`src/rtl/iob_master_ctrl_if.sv`:
```
// Requester handshake and I/O-bus signal bundle for the IOB master controller.
// The master modport is the controller; slave is the requester/bus side.
interface iob_master_ctrl_if;
    logic IOREQ;
    logic IORW;
    logic IOL;
    logic IOU;
    logic IOACT;
    logic IOBERR;
    logic nAS_IOB;
    logic nLDS_IOB;
    logic nUDS_IOB;
    logic RnW_IOB;
    logic nDoutOE;
    logic nDinLE;
    logic E_IOB;
    logic nVMA_IOB;
    logic nDTACK_IOB;
    logic nVPA_IOB;
    logic nBERR_IOB;

    modport master (
        input  IOREQ, IORW, IOL, IOU, nDTACK_IOB, nVPA_IOB, nBERR_IOB,
        output IOACT, IOBERR, nAS_IOB, nLDS_IOB, nUDS_IOB, RnW_IOB,
               nDoutOE, nDinLE, E_IOB, nVMA_IOB
    );

    modport slave (
        output IOREQ, IORW, IOL, IOU, nDTACK_IOB, nVPA_IOB, nBERR_IOB,
        input  IOACT, IOBERR, nAS_IOB, nLDS_IOB, nUDS_IOB, RnW_IOB,
               nDoutOE, nDinLE, E_IOB, nVMA_IOB
    );
endinterface

```
`src/rtl/iob_master_ctrl.sv`:
```
// 68000-style I/O-bus master: runs one bus cycle per request, with DTACK,
// 6800-style VPA/VMA and BERR/timeout terminations and a free-running E clock.
module iob_master_ctrl #(
    parameter int TIMEOUT = 255,
    parameter int EDIV    = 10
) (
    input  logic              CLK,
    input  logic              RST,
    iob_master_ctrl_if.master bus
);
    localparam int             ECW     = $clog2(EDIV);
    localparam logic [ECW-1:0] E_LAST  = ECW'(EDIV - 1);
    localparam logic [ECW-1:0] E_HIGH  = ECW'(EDIV - 4);
    localparam logic [ECW-1:0] E_VMA   = ECW'(2);
    localparam logic [ECW-1:0] E_ONE   = ECW'(1);
    localparam logic [7:0]     TO_LAST = 8'(TIMEOUT - 1);

    typedef enum logic [2:0] {
        S_IDLE, S_AS, S_STRB, S_WAIT, S_VMA, S_DONE, S_END, S_RECOV
    } state_t;

    state_t         state_r;
    logic [ECW-1:0] ecnt_r;
    logic [ECW-1:0] ecnt_nxt_s;
    logic           e_r;
    logic [2:0]     term_s1_r;   // {nBERR, nDTACK, nVPA}
    logic [2:0]     term_s2_r;
    logic           berr_s, dtack_s, vpa_s;
    logic           armed_r, err_r, lds_en_r, uds_en_r;
    logic [7:0]     wcnt_r;
    logic           ioact_r, ioberr_r, nas_r, nlds_r, nuds_r, rnw_r;
    logic           ndoutoe_r, ndinle_r, nvma_r;

    // Two-flop synchronizers on the asynchronous bus terminations
    always_ff @(posedge CLK or posedge RST) begin
        if (RST) begin
            term_s1_r <= 3'b111;
            term_s2_r <= 3'b111;
        end else begin
            term_s1_r <= {bus.nBERR_IOB, bus.nDTACK_IOB, bus.nVPA_IOB};
            term_s2_r <= term_s1_r;
        end
    end

    assign berr_s  = ~term_s2_r[2];
    assign dtack_s = ~term_s2_r[1];
    assign vpa_s   = ~term_s2_r[0];

    // Next E-clock count, wrapping at EDIV-1
    always_comb begin
        if (ecnt_r == E_LAST) begin
            ecnt_nxt_s = '0;
        end else begin
            ecnt_nxt_s = ecnt_r + E_ONE;
        end
    end

    // E is registered from the next count so it is high while Ecnt is in the last four counts
    always_ff @(posedge CLK or posedge RST) begin
        if (RST) begin
            ecnt_r <= '0;
            e_r    <= 1'b0;
        end else begin
            ecnt_r <= ecnt_nxt_s;
            e_r    <= (ecnt_nxt_s >= E_HIGH);
        end
    end

    // Bus-cycle sequencer; every strobe is a register
    always_ff @(posedge CLK or posedge RST) begin
        if (RST) begin
            state_r   <= S_IDLE;
            armed_r   <= 1'b0;
            err_r     <= 1'b0;
            lds_en_r  <= 1'b0;
            uds_en_r  <= 1'b0;
            wcnt_r    <= 8'd0;
            ioact_r   <= 1'b0;
            ioberr_r  <= 1'b0;
            nas_r     <= 1'b1;
            nlds_r    <= 1'b1;
            nuds_r    <= 1'b1;
            rnw_r     <= 1'b1;
            ndoutoe_r <= 1'b1;
            ndinle_r  <= 1'b1;
            nvma_r    <= 1'b1;
        end else begin
            // A request must be seen low once before it may start another cycle
            if (!bus.IOREQ) armed_r <= 1'b1;
            case (state_r)
                S_IDLE: begin
                    if (bus.IOREQ && armed_r) begin
                        state_r  <= S_AS;
                        armed_r  <= 1'b0;
                        rnw_r    <= bus.IORW;
                        ioact_r  <= 1'b1;
                        nas_r    <= 1'b0;
                        ioberr_r <= 1'b0;
                        err_r    <= 1'b0;
                    end
                end
                S_AS: begin
                    state_r  <= S_STRB;
                    lds_en_r <= bus.IOL;
                    uds_en_r <= bus.IOU;
                    if (rnw_r) begin
                        nlds_r <= ~bus.IOL;
                        nuds_r <= ~bus.IOU;
                    end else begin
                        ndoutoe_r <= 1'b0;
                    end
                end
                S_STRB: begin
                    state_r <= S_WAIT;
                    wcnt_r  <= 8'd0;
                    if (!rnw_r) begin
                        nlds_r <= ~lds_en_r;
                        nuds_r <= ~uds_en_r;
                    end
                end
                S_WAIT: begin
                    if (berr_s) begin
                        state_r  <= S_DONE;
                        err_r    <= 1'b1;
                        ndinle_r <= ~rnw_r;
                    end else if (dtack_s) begin
                        state_r  <= S_DONE;
                        ndinle_r <= ~rnw_r;
                    end else if (vpa_s) begin
                        state_r <= S_VMA;
                    end else if (wcnt_r == TO_LAST) begin
                        state_r  <= S_DONE;
                        err_r    <= 1'b1;
                        ndinle_r <= ~rnw_r;
                    end else begin
                        wcnt_r <= wcnt_r + 8'd1;
                    end
                end
                S_VMA: begin
                    // Only finish on E falling once VMA has actually been driven
                    if (berr_s) begin
                        state_r  <= S_DONE;
                        err_r    <= 1'b1;
                        nvma_r   <= 1'b1;
                        ndinle_r <= ~rnw_r;
                    end else if (!nvma_r && (ecnt_r == E_LAST)) begin
                        state_r  <= S_DONE;
                        nvma_r   <= 1'b1;
                        ndinle_r <= ~rnw_r;
                    end else if (ecnt_r == E_VMA) begin
                        nvma_r <= 1'b0;
                    end
                end
                S_DONE: begin
                    state_r  <= S_END;
                    ndinle_r <= 1'b1;
                    nas_r    <= 1'b1;
                    nlds_r   <= 1'b1;
                    nuds_r   <= 1'b1;
                    ioact_r  <= 1'b0;
                    ioberr_r <= err_r;
                end
                S_END: begin
                    state_r   <= S_RECOV;
                    ndoutoe_r <= 1'b1;
                    rnw_r     <= 1'b1;
                end
                S_RECOV: begin
                    state_r <= S_IDLE;
                end
                default: begin
                    state_r <= S_IDLE;
                end
            endcase
        end
    end

    assign bus.IOACT    = ioact_r;
    assign bus.IOBERR   = ioberr_r;
    assign bus.nAS_IOB  = nas_r;
    assign bus.nLDS_IOB = nlds_r;
    assign bus.nUDS_IOB = nuds_r;
    assign bus.RnW_IOB  = rnw_r;
    assign bus.nDoutOE  = ndoutoe_r;
    assign bus.nDinLE   = ndinle_r;
    assign bus.E_IOB    = e_r;
    assign bus.nVMA_IOB = nvma_r;
endmodule

```
`src/flat_wrapper.sv`:
```
// flat-port wrapper written by rule: the top's interface ports become plain ports
module iob_master_ctrl_flat 
#(
    parameter int TIMEOUT = 255,
    parameter int EDIV    = 10
)
  (CLK, RST, bus_IOREQ, bus_IORW, bus_IOL, bus_IOU, bus_nDTACK_IOB, bus_nVPA_IOB, bus_nBERR_IOB, bus_IOACT, bus_IOBERR, bus_nAS_IOB, bus_nLDS_IOB, bus_nUDS_IOB, bus_RnW_IOB, bus_nDoutOE, bus_nDinLE, bus_E_IOB, bus_nVMA_IOB);
  iob_master_ctrl_if bus_i ();
  input  logic CLK;
  input  logic RST;
  input wire logic [$bits(bus_i.IOREQ)-1:0] bus_IOREQ;
  input wire logic [$bits(bus_i.IORW)-1:0] bus_IORW;
  input wire logic [$bits(bus_i.IOL)-1:0] bus_IOL;
  input wire logic [$bits(bus_i.IOU)-1:0] bus_IOU;
  input wire logic [$bits(bus_i.nDTACK_IOB)-1:0] bus_nDTACK_IOB;
  input wire logic [$bits(bus_i.nVPA_IOB)-1:0] bus_nVPA_IOB;
  input wire logic [$bits(bus_i.nBERR_IOB)-1:0] bus_nBERR_IOB;
  output wire logic [$bits(bus_i.IOACT)-1:0] bus_IOACT;
  output wire logic [$bits(bus_i.IOBERR)-1:0] bus_IOBERR;
  output wire logic [$bits(bus_i.nAS_IOB)-1:0] bus_nAS_IOB;
  output wire logic [$bits(bus_i.nLDS_IOB)-1:0] bus_nLDS_IOB;
  output wire logic [$bits(bus_i.nUDS_IOB)-1:0] bus_nUDS_IOB;
  output wire logic [$bits(bus_i.RnW_IOB)-1:0] bus_RnW_IOB;
  output wire logic [$bits(bus_i.nDoutOE)-1:0] bus_nDoutOE;
  output wire logic [$bits(bus_i.nDinLE)-1:0] bus_nDinLE;
  output wire logic [$bits(bus_i.E_IOB)-1:0] bus_E_IOB;
  output wire logic [$bits(bus_i.nVMA_IOB)-1:0] bus_nVMA_IOB;
  assign bus_i.IOREQ = bus_IOREQ;
  assign bus_i.IORW = bus_IORW;
  assign bus_i.IOL = bus_IOL;
  assign bus_i.IOU = bus_IOU;
  assign bus_i.nDTACK_IOB = bus_nDTACK_IOB;
  assign bus_i.nVPA_IOB = bus_nVPA_IOB;
  assign bus_i.nBERR_IOB = bus_nBERR_IOB;
  assign bus_IOACT = bus_i.IOACT;
  assign bus_IOBERR = bus_i.IOBERR;
  assign bus_nAS_IOB = bus_i.nAS_IOB;
  assign bus_nLDS_IOB = bus_i.nLDS_IOB;
  assign bus_nUDS_IOB = bus_i.nUDS_IOB;
  assign bus_RnW_IOB = bus_i.RnW_IOB;
  assign bus_nDoutOE = bus_i.nDoutOE;
  assign bus_nDinLE = bus_i.nDinLE;
  assign bus_E_IOB = bus_i.E_IOB;
  assign bus_nVMA_IOB = bus_i.nVMA_IOB;
  iob_master_ctrl #(.TIMEOUT(TIMEOUT), .EDIV(EDIV)) u_core (.CLK(CLK), .RST(RST), .bus(bus_i));
endmodule
```
`config.mk`:
```
export PLATFORM = asap7
export DESIGN_NAME = iob_master_ctrl_flat
export DESIGN_NICKNAME = d
export VERILOG_FILES = /design/src/rtl/iob_master_ctrl_if.sv /design/src/rtl/iob_master_ctrl.sv /design/src/flat_wrapper.sv
export SDC_FILE = /design/constraint.sdc
export NUM_CORES = 1
export LEC_CHECK = 0
export ABC_CLOCK_PERIOD_IN_PS = 220
export BUFFER_PORTS_ARGS = -buffer_cell BUFx2_ASAP7_75t_R
export CAP_MARGIN = 25
export CORE_UTILIZATION = 45
export CORNER = BC
export DETAILED_ROUTE_END_ITERATION = 16
export PLACE_DENSITY = 0.66
export SYNTH_ARGS = -nofsm -noshare
export SYNTH_HDL_FRONTEND = slang
export SYNTH_SLANG_ARGS = --single-unit
export TNS_END_PERCENT = 1
```
`constraint.sdc`:
```
# times in ps, capacitances in fF
create_clock -name CLK -period 220 [get_ports CLK]
set_input_delay 44 -clock CLK [delete_from_list [all_inputs] [get_ports CLK]]
set_output_delay 44 -clock CLK [all_outputs]
set_load 1 [all_outputs]
```
Word level (Yosys, flattened, before mapping)
Cells that the tools add are included.

operators by class
  $add $sub $neg = 2
  multiply operators = 0
  div/mod/pow operators = 0
  magnitude comparators = 1
  equal/unequal tests = 27
  shift-type cells = 0
  mux-type cells = 48
  bitwise logic cells = 5
  reduce and logical (&&, ||, !) cells = 20

operators with widths
  operator                                                                 count
  8-bit two-way mux                                                        4
  1-bit two-way mux                                                        25
  3-bit case mux with 8 select lines                                       1
  3-bit two-way mux                                                        7
  8-bit case mux with 2 select lines                                       1
  3-bit inequality test, second input constant                             5
  3-bit equality test, second input constant                               4
  1-bit case mux with 3 select lines                                       4
  2-bit by 1-bit inequality test with 1-bit output, second input constant  5
  1-bit case mux with 2 select lines                                       5
  3-bit nonzero test                                                       3
  8-bit by 1-bit adder with 8-bit output, second input constant            1
  8-bit equality test, second input constant                               1
  2-bit inequality test, second input constant                             4
  4-bit inequality test, second input constant                             2
  2-bit AND reduction                                                      4
  2-bit nonzero test                                                       4
  3-bit by 2-bit equality test with 1-bit output, second input constant    2
  3-bit AND reduction                                                      2
  6-bit AND reduction                                                      1
  5-bit inequality test, second input constant                             1
  1-bit inverter                                                           5
  5-bit AND reduction                                                      1
  4-bit by 1-bit adder with 4-bit output, second input constant            1
  9 further kinds                                                          10

word-level totals
  bits in registers = 35
  bits in latches = 0
  bits in writable memories = 0
  bits in read-only memories = 0
  input port bits = 9
  output and inout port bits = 10
  logic and storage cells = 122
  memories kept = 0

Depth between registers and ports, before layout
Gate-level depths: netlist (run 1).

  word-level depth = 6
  gate-level depth with buffers = 7
  depth with buffers taken out = 5

Worst setup path after synthesis (run 1)
No wires, ideal clock.

  path kind = register to register
  start point = register u_core.wcnt_r[1]
  end point = register u_core.wcnt_r[7]
  library setup time = 14.7 ps
  arrival time = 178.1 ps
  setup slack = 27.2 ps
  stages on the path, launching flop included = 7
  cell sequence = DFFASRHQNx1 > OR2x4 > OR4x1 > NAND2x2 > BUFx6f > AO32x1 > OA21x2

on the way
  word-level cells in the longest chain between the ends = 6
  elaborated cells between the ends (all ways) = 9
  those cells by class = add/sub: 1; eq/ne: 2; mux: 5; reduce/logical: 1

ends and longest elaborated chain
  element                                 line                    source
  start, declared                         iob_master_ctrl.sv:30   logic [7:0] wcnt_r;
  start signal, assigned                  iob_master_ctrl.sv:136  wcnt_r <= wcnt_r + 8'd1;
  8-bit by 1-bit adder with 8-bit output  iob_master_ctrl.sv:136
  8-bit two-way mux                       iob_master_ctrl.sv:131  end else if (wcnt_r == TO_LAST) begin
  8-bit two-way mux                       iob_master_ctrl.sv:129  end else if (vpa_s) begin
  8-bit two-way mux                       iob_master_ctrl.sv:126  end else if (dtack_s) begin
  8-bit two-way mux                       iob_master_ctrl.sv:122  if (berr_s) begin
  8-bit case mux with 2 select lines      iob_master_ctrl.sv:90   case (state_r)

Parallel ways exist; a longest one is shown, timed or not. The select of a mux whose other input is x is not followed.
A chain may end at the register's enable or synchronous reset.

Worst setup path after layout (run 1)
  start point = register u_core.wcnt_r[6]
  end point = register u_core.state_r[2]

on the way
  word-level cells in the longest chain between the ends = 3

ends and longest elaborated chain
  element                          line                    source
  8-bit equality test              iob_master_ctrl.sv:131
  5-bit inequality test (no line)  --
  3-bit AND reduction (no line)    --
  end signal, assigned             iob_master_ctrl.sv:130  state_r <= S_VMA;
  end signal, assigned             iob_master_ctrl.sv:132  state_r <= S_DONE;
  end signal, assigned             iob_master_ctrl.sv:142  state_r <= S_DONE;
  end, declared                    iob_master_ctrl.sv:22   state_t state_r;

Every way passes these cells.

==> out/results.txt, run 1 <==
Status: complete, no violations
Critical Path Max Stage Delay: 53 ps
Pwr per Cell Area: 29900 nW/µm²
Setup Skew: 3.66 ps
Share of layout cells above drive strength 1: 27.6%
Max-cap violations: 0
Drt wl/cell: 1.38 µm
CP delay by family, top: simple AND/OR/NAND/NOR gates
Count leader, synth: DFFASRHQNx1
DP HPWL: 308 µm
Num CTS Buffers: 5
Drt drc: 0
Final Wtd Congestion: 0.514
CP Cell Sequence: OR4x1 -> OR4x1 -> NAND2x2 -> AND2x2 -> XNOR2x2
DR WL M3: 209 µm
Clk Latency, worst-skew pair: 38 ps
Fin crit period: 201 ps
Post-Route Utilization: 55.4%
CTS clock-pin slew for the worst setup and hold paths: 21 ps
Placed instance area: 31.3 µm²
Final net count: 251
M4 WL: 25 µm
Worst Hold Class: input pin to flip-flop
Post-synth top area cell: DFFASRHQNx1
Fmax: 4.98 GHz
Final Hold Viols: 0
CORE AREA: 58.0 µm²
Root Buffer: BUFx2
CTS tree: done
Port Buffer Count: 18
M2 Wirelength: 169 µm
Pwr Total: 0.962 mW
Synth Area per Inst: 0.151 µm²
Sink Count: 35
Largest net degree at the start of global routing: 36
DR pass1 iterations: 3
Global-route wire length before repair: 717 µm
Worst Path Required: 245 ps
Total die area: 94.0 µm²
Setup-failing EPs final: 0
Crit Path Max Fanout: 11
Synth top cells by count: 35 x DFFASRHQNx1, 26 x INVx1, 12 x OAI21x1
Final Cycle Share: 91.4%
Ant diodes: 0
Routed Antenna Nets: 0
Seq/Total Area, Yosys: 49.8%
Mapped Area: 26.7 µm²
Design area: 32.1 µm²
Fill cells: 347
Die Ht: 9.70 µm
Area growth syn-to-layout: 20.5%
Post-CTS Resized: 0
Final Routed Wirelength: 414 µm
Synth Register Bits: 35
Row count: 28
Area contributors post-synth: DFFASRHQNx1 50%, OAI21x1 5.3%, INVx1 4.3%, OA21x2 3.8%, AO21x1 3.6%
Slew @ Worst Pin: 86.6 ps
Slew Viols, Final: 0
Clock H-tree levels: 2
Critical Path AT: 226 ps
Vias/cell: 5.99
Ys async rst share: 100%
X dimension of the die: 9.70 µm
Longest Clk Path Bufs: 2
Vias in the first global route: 1623
YS warnings: 1
Fin Setup TNS: 0 ps
Leakage power: 15.6 nW
GRT Total Usage: 5.75%
Worst setup EP type: flip-flop
Distinct cells, synth: 35
GR Overflow Total: 0
CP Buf/Inv Count: 0
Most common flop cell mapped by yosys: DFFASRHQNx1
Worst setup SP type: flip-flop
Yosys top cell area share: 49.8%
Unrepaired setup endpoints after global routing: no
Worst path most repeated cell: OR4x1
Slowest CP cell: DFFASRHQNx1
Max IR drop VDD: 5890 µV
Crit Path Category: flip-flop to flip-flop
Starting Density: 46.0%
Via count: 1792
Worst slew margin: 73.0%
Gate Count Post-Synth: 177
DRT iter0 DRCs: 32
Ports: 19
==> area by class of cell <==
type	count	area, µm²	area share (%)
clock buffers	8	0.744	2.32
multi-input cells	109	11.5	35.7
inverters	26	1.14	3.54
tie cells	35	1.53	4.77
flip-flops and latches	35	13.3	41.3
well taps	56	1.63	5.08
repair buffers	30	2.35	7.31
==> logic make-up (layout without fill, tap and decap cells) <==
| logic type | Yosys count | in the layout | synth area share [%] |
|---|---|---|---|
| AOI/OAI and AO/OA | 53 | 53 | 22.2 |
| buffers and inverters | 32 | 64 | 7.06 |
| DFF | 35 | 35 | 49.8 |
| and+or+nand+nor | 54 | 54 | 19.6 |
| xor gates and xnor gates | 2 | 2 | 1.20 |
| other | 1 | 35 | 0.164 |
==> stage by stage <==
step / setup WS (ps) / hold slack, ps / instances
5_1_grt: 14.4 / 0.455 / 299
2_1_floorplan: 27.2 / 30.8 / 211
3_3_place_gp: 24.3 / 30.9 / 290
4_1_cts: 19.4 / 1.34 / 298
6_report: 19.0 / 3.45 / 299
3_5_place_dp: 22.8 / 31.1 / 290
==> per-layer routing <==
metal	global-route usage, %	up-vias	share of wire [%]
M7	0	-	0
M6	0	0	0
M5	1.93	0	2.4
M4	2.19	15	6.0
M3	11.1	62	50
M2	13.0	1012	41
M1	-	703	-
==> timing repair <==
action / 4_1_cts / 5_1_grt
hold buffers: 0 / 1
hold endpoints to repair: 0 / 1
setup buffers: 0 / 0
==> sequential cells by signal, summed over array words and instances (netlist names), 3 cells and up <==
| name | cells |
|---|---|
| u_core.ecnt_r | 4 |
| u_core.state_r | 3 |
| u_core.term_s1_r | 3 |
| u_core.term_s2_r | 3 |
| u_core.wcnt_r | 8 |
==> final timing paths <==
path / cells past startpoint / startpoint / end / slack, ps
hold reg to reg: 1 / u_core.term_s1_r[0]$_DFF_PP1_ / u_core.term_s2_r[0]$_DFF_PP1_ / 27
max in group asynchronous: 3 / RST / u_core.bus.nLDS_IOB$_DFFE_PP1P_ / 143
setup / recovery: 5 / u_core.wcnt_r[6]$_DFFE_PP0P_ / u_core.state_r[2]$_DFFE_PP0P_ / 19
setup reg to reg: 5 / u_core.wcnt_r[6]$_DFFE_PP0P_ / u_core.state_r[2]$_DFFE_PP0P_ / 19
hold / removal: 1 / bus_nVPA_IOB / u_core.term_s1_r[0]$_DFF_PP1_ / 3
min in group asynchronous: 3 / RST / u_core.ecnt_r[2]$_DFF_PP0_ / 31
==> cell usage in the layout (no fill, tap or decap) <==
cell type	instances
DFFASRHQNx1	35
TIEHIx1	35
INVx1	26
BUFx2	26
OAI21x1	12
AO21x1	11
BUFx3	11
NAND2x1	10
OA21x2	10
NOR2x1	10
OR3x1	9
OA211x2	5
OR4x1	4
AND3x1	4
AND2x2	4
AOI21x1	4
AOI22x1	4
AO32x1	3
AND5x1	2
OR2x4	2
XNOR2x2	2
OAI22x1	2
AND4x1	2
NOR2x2	1
AND4x2	1
AO32x2	1
NAND2x2	1
OR2x2	1
OR3x4	1
OR5x1	1
NOR3x1	1
AO22x1	1
BUFx12	1
==> power by group <==
part / leakage (nW) / switching [mW] / internal, mW
Clock: 0.533 / 0.0777 / 0.0726
Combinational: 10.9 / 0.233 / 0.216
Sequential: 4.09 / 0.0665 / 0.296
==> worst register-to-register path, stage delays in order, from the launching register on <==
cell and delay (ps):
DFFASRHQNx1 53, OR4x1 33, OR4x1 34, NAND2x2 25
AND2x2 24, XNOR2x2 21
Power figures use the tool's default switching activity.
==> run 2: changes to the inputs <==
ABC_CLOCK_PERIOD_IN_PS = 210   (was 220)
GPL_TIMING_DRIVEN = 0   (was not set)
clock period = 210 ps   (was 220 ps; I/O delays follow)
==> out/results.txt, run 2 (synthesis results as in run 1) <==
Status: complete, no violations
CP Buf/Inv Count: 1
Fmax: 4.88 GHz
Pwr Total: 0.979 mW
Ant diodes: 0
Worst path most repeated cell: OR4x1
Vias in the first global route: 1649
Post-route insts no fill: 296
Max reg flops: 8
Ports: 19
Port Buffer Count: 18
Unrepaired setup endpoints after global routing: no
DRT iter0 DRCs: 33
Share of layout cells above drive strength 1: 26.7%
Post-CTS Resized: 0
Via count: 1796
Critical Path AT: 229 ps
Worst Hold Class: input pin to asynchronous set/reset pin
Vias/cell: 6.07
Slowest CP cell: DFFASRHQNx1
X dimension of the die: 9.70 µm
Clk Latency, worst-skew pair: 37 ps
Max-cap violations: 0
DR pass1 iterations: 3
Biggest registers after layout: u_core.wcnt_r (8), u_core.ecnt_r (4)
Largest Register: u_core.wcnt_r
DP HPWL: 316 µm
Critical Path Max Stage Delay: 56 ps
Setup Skew: 2.65 ps
Slew Viols, Final: 0
Fin Setup TNS: 0 ps
CTS tree: done
Drt drc: 0
Worst slew margin: 86.1%
Total die area: 94.0 µm²
Row count: 28
CP Cell Sequence: OR4x1 -> OR4x1 -> NAND2x2 -> BUFx6f -> AO32x1 -> OA21x2
Final net count: 250
Num CTS Buffers: 5
Setup-failing EPs final: 0
Max IR drop VDD: 5500 µV
Global-route wire length before repair: 725 µm
Fin crit period: 205 ps
GRT Total Usage: 5.90%
Leakage power: 15.6 nW
Root Buffer: BUFx2
Largest net degree at the start of global routing: 18
Final Routed Wirelength: 430 µm
Crit Path Max Fanout: 10
Final Wtd Congestion: 0.505
Area growth syn-to-layout: 21.0%
CORE AREA: 58.0 µm²
Drt wl/cell: 1.45 µm
Commonest non-fill, non-tap cells in the layout: 35 x DFFASRHQNx1, 35 x TIEHIx1, 28 x BUFx2
Worst Path Required: 234 ps
Final Hold Viols: 0
Placed cells: 287
GR Overflow Total: 0
Crit Path Category: flip-flop to flip-flop
Sink Count: 35
Die Ht: 9.70 µm
Routed Antenna Nets: 0
Worst setup SP type: flip-flop
Final Cycle Share: 97.6%
CTS Hold Bufs: 0
Worst setup EP type: flip-flop
CP delay by family, top: simple AND/OR/NAND/NOR gates
Starting Density: 46.0%
Pwr per Cell Area: 30400 nW/µm²
Clock H-tree levels: 2
Post-CTS Setup Bufs: 0
Slew @ Worst Pin: 44.5 ps
Longest Clk Path Bufs: 2
CTS clock-pin slew for the worst setup and hold paths: 22 ps
[run 2: layout make-up]
class | instances | area, µm²
fill | 334 | 25.7
sequential | 35 | 13.3
multi-input combinational | 109 | 11.5
timing repair buffer | 23 | 2.03
tap | 56 | 1.63
tie | 35 | 1.53
inverter | 26 | 1.14
buffer | 6 | 0.744
clock buffer | 6 | 0.437
[run 2: per-stage QoR]
step	util, %	cell area (µm²)	setup slack (ps)	hold slack, ps
after CTS	55.2	32.0	6.09	0.321
after floorplan	-	28.1	17.2	30.8
after global placement	53.6	31.1	8.93	30.9
after global routing	55.6	32.2	1.73	5.28
after detailed placement	54.5	31.6	9.75	31.4
final	55.6	32.2	4.99	6.54
[run 2: power by group]
| part | internal, mW | switching, mW |
|---|---|---|
| combinational | 0.238 | 0.262 |
| clock | 0.0384 | 0.0771 |
| sequential | 0.310 | 0.0533 |
| total | 0.586 | 0.393 |
[run 2: worst paths after layout]
| kind | to | cells after the start | start | slack [ps] |
|---|---|---|---|---|
| setup / recovery | u_core.wcnt_r[7]$_DFFE_PP0P_ | 6 | u_core.wcnt_r[4]$_DFFE_PP0P_ | 5 |
| hold / removal | u_core.wcnt_r[2]$_DFFE_PP0P_ | 2 | RST | 7 |
| setup reg to reg | u_core.wcnt_r[7]$_DFFE_PP0P_ | 6 | u_core.wcnt_r[4]$_DFFE_PP0P_ | 5 |
| hold reg to reg | u_core.term_s2_r[0]$_DFF_PP1_ | 1 | u_core.term_s1_r[0]$_DFF_PP1_ | 31 |
| max in group asynchronous | u_core.bus.RnW_IOB$_DFFE_PP1P_ | 4 | RST | 131 |
| min in group CLK | u_core.armed_r$_DFF_PP0_ | 2 | bus_IOREQ | 8 |
[run 2: worst reg2reg max path: stages (launching register included)]
cell and delay (ps):
DFFASRHQNx1 56, OR4x1 33, OR4x1 34, NAND2x2 16, BUFx6f 19, AO32x1 19, OA21x2 16
[run 2: per-layer routing]
metal  vias to the layer above  global-route usage (%)  routed length [µm]
M7                           -                       0                   0
M6                           0                       0                   0
M5                           0                    1.72                   9
M4                           9                    1.90                  28
M3                          69                    11.8                 223
M2                        1019                    13.3                 169
M1                         699                       -                   -
==> run 3: changes to the inputs <==
CELL_PAD_IN_SITES_DETAIL_PLACEMENT = 0   (was not set)
CELL_PAD_IN_SITES_GLOBAL_PLACEMENT = 1   (was not set)
PLACE_DENSITY = 0.77   (was 0.66)
==> out/results.txt, run 3 (synthesis results as in run 1) <==
Starting Density: 46.0%
Leakage power: 15.7 nW
M4 WL: 23 µm
Routed Antenna Nets: 0
Final Wtd Congestion: 0.519
Setup-failing EPs final: 0
Critical R2R Launch: u_core.wcnt_r[1]$_DFFE_PP0P_
Largest net degree at the start of global routing: 20
GR Overflow Total: 0
Reg-to-Reg End: u_core.wcnt_r[7]$_DFFE_PP0P_
CTS tree: done
Pwr per Cell Area: 31600 nW/µm²
Worst Path Required: 235 ps
Fin Setup TNS: 0 ps
Largest Register: u_core.wcnt_r
Ports: 19
Row count: 28
Max reg flops: 8
DR WL M3: 219 µm
Crit Path Max Fanout: 10
Slew Viols, Final: 0
Worst hold slack: 6.17 ps
Global-route wire length before repair: 748 µm
Root Buffer: BUFx2
Total die area: 94.0 µm²
Worst slew margin: 60.5%
Hold path cells: 2
Critical Path AT: 230 ps
Worst setup SP type: flip-flop
Num CTS Buffers: 5
X dimension of the die: 9.70 µm
Port Buffer Count: 18
DRT iter0 DRCs: 19
Crit Path Category: flip-flop to flip-flop
Commonest non-fill, non-tap cells in the layout: 35 x DFFASRHQNx1, 35 x TIEHIx1, 28 x BUFx2
Sink Count: 35
Ant diodes: 0
Final Hold Viols: 0
Max IR drop VDD: 5410 µV
Clk Latency, worst-skew pair: 39 ps
Fin crit period: 205 ps
DR pass1 iterations: 3
Worst hold path startpoint: bus_IOREQ
Vias in the first global route: 1636
Fmax: 4.88 GHz
Worst setup EP type: flip-flop
Clock H-tree levels: 2
Post-CTS Setup Bufs: 0
Status: complete, no violations
Reg2Reg Depth: 6
Setup Skew: 4.36 ps
Drt drc: 0
Slew @ Worst Pin: 126 ps
Vias/cell: 6.05
Biggest registers after layout: u_core.wcnt_r (8), u_core.ecnt_r (4)
DP HPWL: 322 µm
CORE AREA: 58.0 µm²
CTS clock-pin slew for the worst setup and hold paths: 25 ps
Area growth syn-to-layout: 21.3%
Share of layout cells above drive strength 1: 27.0%
Die Ht: 9.70 µm
Reg2Reg Setup Slack: 5 ps
Top Layer Used: M5
Worst Hold Class: input pin to flip-flop
Hold Path End: u_core.armed_r$_DFF_PP0_
Max-cap violations: 0
GRT Total Usage: 6.02%
M2 Wirelength: 182 µm
Unrepaired setup endpoints after global routing: no
Final Routed Wirelength: 436 µm
Longest Clk Path Bufs: 2
Final net count: 249
Drt wl/cell: 1.47 µm
Via count: 1797
Final Cycle Share: 97.6%
==> run 3: layer usage <==
layer | GRT usage (%) | up-vias
M1 | - | 699
M2 | 13.8 | 1020
M3 | 11.8 | 67
M4 | 2.15 | 11
M5 | 1.67 | 0
M6 | 0 | 0
M7 | 0 | -
==> run 3: metrics by stage <==
stage	util (%)	cells	area, µm²	power, mW	setup WS, ps
floorplan	-	211	28.1	0.790	17.2
finish	55.8	297	32.3	1.02	4.96
global placement	53.6	285	31.1	0.866	11.0
global route	55.8	297	32.3	1.06	0.172
CTS	55.8	297	32.3	1.03	5.30
detailed placement	54.1	286	31.3	0.870	10.7
==> run 3: cell type report <==
cell class | count | area, µm²
buffer | 6 | 0.744
clock buffer | 7 | 0.671
clock inverter | 1 | 0.0875
fill | 317 | 25.6
inverter | 26 | 1.14
multi-input combinational | 109 | 11.5
sequential | 35 | 13.3
tap | 56 | 1.63
tie | 35 | 1.53
timing repair buffer | 22 | 1.79
==> run 3: worst max-delay path, stage by stage, from the launching register on <==
cell	delay, ps
DFFASRHQNx1	60
OR2x4	30
OR4x1	33
NAND2x2	15
BUFx6f	18
AO32x1	19
OA21x2	15
==> run 3: worst max path at each step <==
stage	start	to	slack [ps]
floorplan	u_core.wcnt_r[1]$_DFFE_PP0P_	u_core.wcnt_r[7]$_DFFE_PP0P_	17
global placement	u_core.wcnt_r[4]$_DFFE_PP0P_	u_core.wcnt_r[7]$_DFFE_PP0P_	11
detailed placement	u_core.wcnt_r[4]$_DFFE_PP0P_	u_core.wcnt_r[7]$_DFFE_PP0P_	11
CTS	u_core.wcnt_r[1]$_DFFE_PP0P_	u_core.wcnt_r[7]$_DFFE_PP0P_	5
global route	u_core.wcnt_r[4]$_DFFE_PP0P_	u_core.wcnt_r[7]$_DFFE_PP0P_	0.2
finish	u_core.wcnt_r[1]$_DFFE_PP0P_	u_core.wcnt_r[7]$_DFFE_PP0P_	5
==> run 3: timing repair <==
action,CTS,global route
hold buffers,3,0
endpoints found under the hold margin,3,0
gates resized for setup,0,0
==> run 3: power by group <==
part	switching (mW)	total, mW	internal [mW]
Clock	0.0880	0.161	0.0733
Combinational	0.263	0.499	0.237
Sequential	0.0525	0.363	0.310
Total	0.403	1.02	0.620
